`config.mk`:
```
export PLATFORM = ihp-sg13g2
export DESIGN_NAME = load_store_unit
export DESIGN_NICKNAME = d
export VERILOG_FILES = /design/src/rtl/load_store_unit.sv
export SDC_FILE = /design/constraint.sdc
export NUM_CORES = 1
export LEC_CHECK = 0
export BUFFER_PORTS_ARGS = -buffer_cell sg13g2_buf_2
export CAP_MARGIN = 25
export CORE_UTILIZATION = 30
export DETAILED_ROUTE_END_ITERATION = 10
export GPL_ROUTABILITY_DRIVEN = 0
export MAX_ROUTING_LAYER = Metal4
export PLACE_DENSITY = 0.5
export SETUP_SLACK_MARGIN = 0.15
export SLEW_MARGIN = 5
export SYNTH_ARGS = -nofsm -noshare
export SYNTH_HDL_FRONTEND = slang
export SYNTH_SLANG_ARGS = --single-unit
```
`constraint.sdc`:
```
create_clock -name clk -period 2.1 [get_ports clk]
set_clock_uncertainty 0.15 [all_clocks]
set_input_delay 0.105 -clock clk [delete_from_list [all_inputs] [get_ports clk]]
set_output_delay 0.105 -clock clk [all_outputs]
set_load 0.01 [all_outputs]
```
`src/rtl/load_store_unit.sv`:
```
// -----------------------------------------------------------------------------
// load_store_unit
//
// Purpose:
//   Executes one RV32I load or store per accepted start. The effective address
//   (base + offset) is computed on accept, a single bus request is issued with
//   lane-aligned byte enables and store data, and the load result is extracted
//   from the returned word and sign/zero extended. A REQ-cycle counter aborts
//   the access with err=1 if bus_ack does not arrive within TIMEOUT_CYCLES.
//
// Configuration macro:
//   LSU_MISALIGN_TRAP_EN - when defined, misaligned half/word accesses complete
//                          immediately with err=1 and no bus request. When not
//                          defined, the offending low address bits are ignored
//                          and the access proceeds normally.
//
// Ports:
//   clk        in   1   single clock, rising edge
//   reset      in   1   synchronous active-high reset
//   start      in   1   one-cycle access request (accepted only when idle)
//   lsu_func   in   4   bit3 = store, bits2:0 = RV32I funct3
//   base       in  32   rs1 value
//   offset     in  32   sign-extended immediate
//   wdata      in  32   rs2 value for stores
//   busy       out  1   high from the cycle after accept through the done cycle
//   done       out  1   one-cycle completion pulse
//   err        out  1   error flag, qualified by done
//   rdata      out 32   load result, valid with done (0 for stores)
//   bus_req    out  1   bus request
//   bus_we     out  1   bus write enable
//   bus_addr   out 30   word address ea[31:2]
//   bus_be     out  4   byte enables
//   bus_wdata  out 32   lane-replicated store data
//   bus_rdata  in  32   bus read data, valid with bus_ack
//   bus_ack    in   1   completes the current request in the same cycle
// -----------------------------------------------------------------------------
module load_store_unit #(
  parameter int unsigned TIMEOUT_CYCLES = 255
) (
  input  logic        clk,
  input  logic        reset,
  input  logic        start,
  input  logic [3:0]  lsu_func,
  input  logic [31:0] base,
  input  logic [31:0] offset,
  input  logic [31:0] wdata,
  output logic        busy,
  output logic        done,
  output logic        err,
  output logic [31:0] rdata,
  output logic        bus_req,
  output logic        bus_we,
  output logic [29:0] bus_addr,
  output logic [3:0]  bus_be,
  output logic [31:0] bus_wdata,
  input  logic [31:0] bus_rdata,
  input  logic        bus_ack
);

  typedef enum logic [1:0] {
    ST_IDLE = 2'd0,
    ST_REQ  = 2'd1,
    ST_DONE = 2'd2
  } state_t;

  // Counter value on the last REQ cycle that may still see an ack.
  localparam logic [15:0] TO_LAST = 16'(TIMEOUT_CYCLES - 1);

  state_t      r_state;
  state_t      w_state_next;
  logic [15:0] r_cnt;
  logic [3:0]  r_func;
  logic [1:0]  r_lane;
  logic        r_err;
  logic [31:0] r_rdata;

  logic [31:0] w_ea;
  logic        w_legal;
  logic        w_misalign;
  logic        w_fault;
  logic [3:0]  w_be;
  logic [1:0]  w_lane;
  logic [31:0] w_store_data;
  logic [31:0] w_shifted;
  logic [31:0] w_load_data;
  logic        w_timeout;

  // ---------------------------------------------------------------------------
  // Decode of the access presented with start
  // ---------------------------------------------------------------------------
  assign w_ea = base + offset;

  always_comb begin
    w_legal = 1'b0;
    unique case (lsu_func)
      4'b0000, 4'b0001, 4'b0010, 4'b0100, 4'b0101,
      4'b1000, 4'b1001, 4'b1010: w_legal = 1'b1;
      default:                   w_legal = 1'b0;
    endcase
  end

`ifdef LSU_MISALIGN_TRAP_EN
  assign w_misalign = ((lsu_func[1:0] == 2'b01) && w_ea[0]) ||
                      ((lsu_func[1:0] == 2'b10) && (w_ea[1:0] != 2'b00));
`else
  assign w_misalign = 1'b0;
`endif

  assign w_fault = !w_legal || w_misalign;

  // Lowest byte lane touched. Halves ignore ea[0] and words always start at
  // lane 0, so a misaligned access without trapping stays within one word.
  always_comb begin
    w_lane = 2'b00;
    w_be   = 4'b1111;
    unique case (lsu_func[1:0])
      2'b00: begin
        w_lane = w_ea[1:0];
        w_be   = 4'b0001 << w_ea[1:0];
      end
      2'b01: begin
        w_lane = {w_ea[1], 1'b0};
        w_be   = w_ea[1] ? 4'b1100 : 4'b0011;
      end
      default: begin
        w_lane = 2'b00;
        w_be   = 4'b1111;
      end
    endcase
  end

  // Store data replicated so every enabled lane carries the right byte.
  genvar gi;
  generate
    for (gi = 0; gi < 4; gi++) begin : g_store_lane
      assign w_store_data[8*gi +: 8] =
        (lsu_func[1:0] == 2'b00) ? wdata[7:0] :
        (lsu_func[1:0] == 2'b01) ? wdata[8*(gi%2) +: 8] :
                                   wdata[8*gi +: 8];
    end
  endgenerate

  // ---------------------------------------------------------------------------
  // Load data extraction from the returned word
  // ---------------------------------------------------------------------------
  assign w_shifted = bus_rdata >> {r_lane, 3'b000};

  always_comb begin
    w_load_data = 32'h0;
    unique case (r_func)
      4'b0000: w_load_data = {{24{w_shifted[7]}},  w_shifted[7:0]};
      4'b0001: w_load_data = {{16{w_shifted[15]}}, w_shifted[15:0]};
      4'b0010: w_load_data = w_shifted;
      4'b0100: w_load_data = {24'h0, w_shifted[7:0]};
      4'b0101: w_load_data = {16'h0, w_shifted[15:0]};
      default: w_load_data = 32'h0;  // stores return zero
    endcase
  end

  assign w_timeout = (r_cnt == TO_LAST);

  // ---------------------------------------------------------------------------
  // FSM next state
  // ---------------------------------------------------------------------------
  always_comb begin
    w_state_next = r_state;
    unique case (r_state)
      ST_IDLE: begin
        if (start) begin
          w_state_next = w_fault ? ST_DONE : ST_REQ;
        end
      end
      ST_REQ: begin
        if (bus_ack || w_timeout) begin
          w_state_next = ST_DONE;
        end
      end
      ST_DONE: w_state_next = ST_IDLE;
      default: w_state_next = ST_IDLE;
    endcase
  end

  // ---------------------------------------------------------------------------
  // State and datapath registers
  // ---------------------------------------------------------------------------
  always_ff @(posedge clk) begin
    if (reset) begin
      r_state   <= ST_IDLE;
      r_cnt     <= 16'h0;
      r_func    <= 4'h0;
      r_lane    <= 2'b00;
      r_err     <= 1'b0;
      r_rdata   <= 32'h0;
      bus_we    <= 1'b0;
      bus_addr  <= 30'h0;
      bus_be    <= 4'h0;
      bus_wdata <= 32'h0;
    end else begin
      r_state <= w_state_next;
      unique case (r_state)
        ST_IDLE: begin
          if (start) begin
            r_cnt   <= 16'h0;
            r_func  <= lsu_func;
            r_lane  <= w_lane;
            r_err   <= w_fault;
            r_rdata <= 32'h0;
            // Bus fields only change when a request will actually be issued,
            // so they are stable for the whole REQ phase.
            if (!w_fault) begin
              bus_we    <= lsu_func[3];
              bus_addr  <= w_ea[31:2];
              bus_be    <= w_be;
              bus_wdata <= w_store_data;
            end
          end
        end
        ST_REQ: begin
          // An ack on the final counted cycle still completes normally.
          if (bus_ack) begin
            r_rdata <= w_load_data;
            r_err   <= 1'b0;
          end else if (w_timeout) begin
            r_rdata <= 32'h0;
            r_err   <= 1'b1;
          end else begin
            r_cnt <= r_cnt + 16'd1;
          end
        end
        ST_DONE: r_err <= 1'b0;
        default: r_err <= 1'b0;
      endcase
    end
  end

  assign busy    = (r_state != ST_IDLE);
  assign bus_req = (r_state == ST_REQ);
  assign done    = (r_state == ST_DONE);
  assign err     = r_err;
  assign rdata   = r_rdata;

endmodule

```
Yosys cells after proc, flatten, opt, wreduce, memory -nomap -nowiden --
Memories as Yosys holds them, arrays and structs flattened. Index checks and enable logic that the tools add are counted.
Operators by class: mux-type cells 25, shift-type cells 2, equality and inequality tests 13, add/sub/neg operators 2, reduce and logical (&&, ||, !) cells 13
Operator list (number):
- 32-bit one-hot mux with 5 select lines | 1
- 32-bit 2-to-1 mux | 3
- 32-bit one-hot mux with 2 select lines | 1
- 16-bit 2-to-1 mux | 3
- 8-bit 2-to-1 mux | 5
- 32-bit adder | 1
- 16-bit one-hot mux with 2 select lines | 1
- 32-bit by 5-bit right shift with 32-bit output | 1
- 16-bit by 1-bit adder with 16-bit output (second input constant) | 1
- 16-bit by 8-bit == test with 1-bit output (second input constant) | 1
- 4-bit by 3-bit == test with 1-bit output (second input constant) | 2
- 2-bit one-hot mux with 2 select lines | 2
- 4-bit one-hot mux with 2 select lines | 1
- 2-bit 2-to-1 mux | 3
- 2-bit != test (second input constant) | 3
- 2-bit AND reduction | 3
- 3-bit AND reduction | 2
- 2-bit by 1-bit == test with 1-bit output (second input constant) | 2
- 4-bit by 1-bit == test with 1-bit output (second input constant) | 1
- 4-bit by 2-bit == test with 1-bit output (second input constant) | 1
- 2-bit logical NOT | 2
- 4-bit logical NOT | 1
- 4-bit 2-to-1 mux | 1
- 4-bit AND reduction | 1
- other kinds (9) | 12
Word-level totals: input bits 136, logic and storage cells 66, ROM bits 16, output and inout port bits 103, register bits after elaboration 124, memories kept 1
Memories:
- (name not given) | words 16, bits a word 1, rd ports 1, clocked after Yosys merged registers in 0, wr ports 0, line 95 | unique case (lsu_func)

Logic depth before layout (Yosys ltp) --
depth in word-level cells 4, mapped depth 13, depth with buffers taken out 12

Least setup slack after synthesis --
Ideal clock, no wire load.
path type input -> register, start point in offset[13], end point reg bus_addr[25], arrival time 1.634 ns, setup time 0.128 ns, required time 1.822 ns, path buffers 1, slack 0.189 ns, cell stages on the path 13, path through or2_1 > a221oi_1 > o21ai_1 > and3_1 > buf_1 > nor3_1 > o21ai_1 > a21o_1 > a221oi_1 > o21ai_1 > a221oi_1 > or4_1 > nand3_1
Between the ends: cells in the longest elaborated chain, start to end 1
RTL lines:
- start: declaration | line 45 | input logic [31:0] offset,
- 32-bit adder | line 91 | assign w_ea = base + offset;
- end signal: assignment | line 212 | bus_addr <= w_ea[31:2];
- end: declaration | line 53 | output logic [29:0] bus_addr,
Every way passes these cells. A chain may end at the register's enable or synchronous reset.

Worst setup path after layout --
start point in base[21], end point reg bus_addr[25]
Between the ends: cells in the longest elaborated chain, start to end 1
RTL lines:
- start: declaration | line 44 | input logic [31:0] base,
- 32-bit adder | line 91
Every way passes these cells.

==> key figures <==
Flow run
  – Max-cap viol count: 0

Power and ir drop
  – Comb power frac: 0.152
  – Sw Pwr: 1.59 mW
  – Leakage power: between 1500 and 2000 nW
  – Clk pwr share: 0.411
  – Internal power: 6.21 mW
  – VDD IR max: 6.75 mV
  – Sw frac: 0.203
  – Pwr dens: 365 nW/µm²
  – Share of power burned in registers: 0.437

Clocking
  – Clk slew on worst S/H paths: 0.02 ns
  – Clock tree buffer depth: 3
  – H-tree levels: 5
  – CTS Buf Count: 49
  – CTS tree: done
  – Root Buffer: buf_8
  – Worst skew pair latency: 0.37 ns
  – CTS sink count: roughly 120

Global route
  – First-pass GRT wire length: slightly below 60000 µm
  – Global route overflow: 0
  – GRT Metal3 Usage: 0.128
  – Largest net degree at the start of global routing: 17
  – Gr usage total: 0.110
  – GRT Metal2 Usage: 0.198
  – GR Layer Usage Metal4: 0
  – Antenna violations before repair: 0
  – Number of global-route vias before repair: 8713
  – Gr busiest metal: Metal2

Synth
  – Warnings, synthesis: 1
  – Register bit count reported by yosys: around 120
  – Synthesized cell area: 14100 µm²
  – Register area share after synthesis: 0.430
  – Mean area per synthesized cell: between 10 and 15 µm²
  – Synthesized instance count: 979
  – Main synth FF type: dfrbpq_1
  – Synth cell types: 33

Timing
  – Final hold slack: slightly below 0.0004 ns
  – Max Fclk: 0.529 GHz
  – Max-fanout violation count: 1
  – Final min period: 1.89 ns
  – Slew @ Worst Pin: between 0.4 and 0.5 ns
  – Max Slew Vio Count: 0
  – Fin crit share: 0.900
  – Max_slew headroom: 0.823
  – Final setup viols: 0
  – Final count of hold timing violations: 0
  – RSZ-0062 raised after global routing: yes

Placement
  – Final HPWL DP: ~30000 µm
  – Placed inst area: 17500 µm²
  – Port Buffer Count: about 240

Final layout
  – Final layout net count: roughly 1700
  – Commonest cells after routing, fill and taps aside: 244 x buf_2, 162 x nor2_1, 131 x dlygate4sd3_1, 124 x dfrbpq_1, 124 x tiehi
  – Most common cell after layout, fill and taps aside: buf_2
  – Share of cells above drive strength 1: 0.201
  – ANT cells: 0
  – Area growth syn-to-layout: 51.2%
  – Fillers: 2867
  – Final Cell Area: ~21000 µm²

Floorplan
  – Area of the core: 46600 µm²
  – Die ar.: 63500 µm²
  – Die X: 252 µm
  – Initial Utilization: 0.303
  – Rows: 57
  – # Taps: 0
  – Die span in y: 252 µm
  – I/O Pins: 239

Critical path
  – Worst Path Required: approximately 2.2 ns
  – Worst Setup Start Kind: primary input
  – Crit path capture type: flip-flop
  – Setup CP Type: in -> reg
  – CP Max Fanout: 6
  – Worst Path Arrival: 1.98 ns

Routing
  – Routed length on Metal2: 21200 µm
  – WL Metal3: 17600 µm
  – Via density: around 5.3
  – DRT iter0 DRCs: 422
  – Routed len/inst: roughly 25 µm
  – Routed Antenna Nets: 0
  – Routed WL: 39100 µm
  – Vias post-DR: between 8000 and 9000
  – TritonRoute pass-1 iters: 4
  – DRC Markers: 0
  – WL Metal4: slightly below 300 µm

Worst hold path
  – Hold crit path type: in -> reg

Outcome
  – Status: complete, but fails checks
  – Failing checks: fanout limit
-- sequential cells by signal, indices dropped and copies added, names as in the netlist --
signal     count
err            1
bus_wdata     32
bus_we         1
rdata         32
bus_be         4
r_cnt         16
r_lane         2
bus_addr      30
r_func         4
r_state        2
-- metal layers --
| layer | share of wire | up-vias |
|---|---|---|
| Metal5 | 0 | - |
| Metal4 | 0.0075 | 0 |
| Metal3 | 0.45 | 57 |
| Metal2 | 0.54 | 3717 |
| Metal1 | - | 4495 |
-- worst paths after layout --
check,cells after the start,end,start,slack [ns]
worst min-delay path,5,bus_addr[9],offset[10],0.0004
worst max-delay path,15,bus_addr[25],base[21],0.21
worst max register to register,9,rdata[3],r_lane[0],0.26
worst min register to register,2,bus_addr[2],bus_addr[2],0.14
-- cell type report --
type | count | area (µm²) | area share
repair buffers | 486 | 5290 | 0.248
inverters | 22 | 120 | 0.00561
tie cells | 124 | 900 | 0.0422
flip-flops and latches | 124 | 6070 | 0.285
clock inverters | 4 | 21.8 | 0.00102
multi-input cells | 761 | 7430 | 0.348
clock buffers | 49 | 1500 | 0.0705
-- worst max-delay path: stages --
cell and delay (ns):
dlygate4sd3_1 0.35, buf_2 0.11, inv_1 0.04, a221oi_1 0.15
nand2b_1 0.12, nor3_1 0.05, o21ai_1 0.16, buf_1 0.11
and3_1 0.14, a221oi_1 0.07, nor3_1 0.19, a221oi_1 0.09
buf_1 0.09, o21ai_1 0.09, nand3_1 0.09
-- repair_timing --
item	in CTS	in global routing
setup buffers	0	8
hold buffers	132	1
endpoints found under the hold margin	103	1
endpoints found under the setup margin	0	39
gates resized for setup	0	18
-- logic make-up after synthesis --
kind of cell,after synthesis,synth area share
flops,124,0.430
xor+xnor,73,0.0751
simple gates,427,0.247
mux,33,0.0424
other cells,1,0.000514
compound gates,228,0.159
buf+inv,93,0.0456
-- per-stage QoR --
stage	power (mW)	utilization	TNS (ns)	std cells	setup slack [ns]
detailed placement	4.40	0.375	-0.115	1378	-0.0694
global route	8.12	0.458	0	1570	0.0800
floorplan	3.99	-	0	1102	0.189
global placement	4.40	0.375	-0.0236	1378	-0.0236
finish	7.80	0.458	0	1570	0.211
CTS	7.84	0.454	0	1563	0.172
-- synthesized netlist by cell type (all sizes together) (4+ instances only) --
master	count	area share
xor2	34	0.035
nor4	7	0.0069
or3	6	0.0054
nand2	122	0.063
and3	4	0.0036
inv	22	0.0085
mux2	33	0.042
nor3	41	0.027
and2	8	0.0051
dfrbpq	124	0.43
o21ai	63	0.040
nor2	163	0.084
nand4	7	0.0054
or4	4	0.0041
a221oi	7	0.0072
xnor2	39	0.040
nor2b	14	0.0090
nand2b	19	0.012
nand3	23	0.015
buf	71	0.037
a21o	10	0.0090
or2	4	0.0026
a21oi	97	0.063
nand3b	4	0.0036
a22oi	51	0.039
-- power groups by stage --
stage	Combinational, mW	Clock, mW	Sequential [mW]
6_report	1.19	3.20	3.41
5_1_grt	1.31	3.39	3.42
4_1_cts	1.17	3.26	3.41
3_5_place_dp	0.968	0	3.43
3_3_place_gp	0.966	0	3.43
2_1_floorplan	0.554	0	3.43
Power figures use the tool's default switching activity.
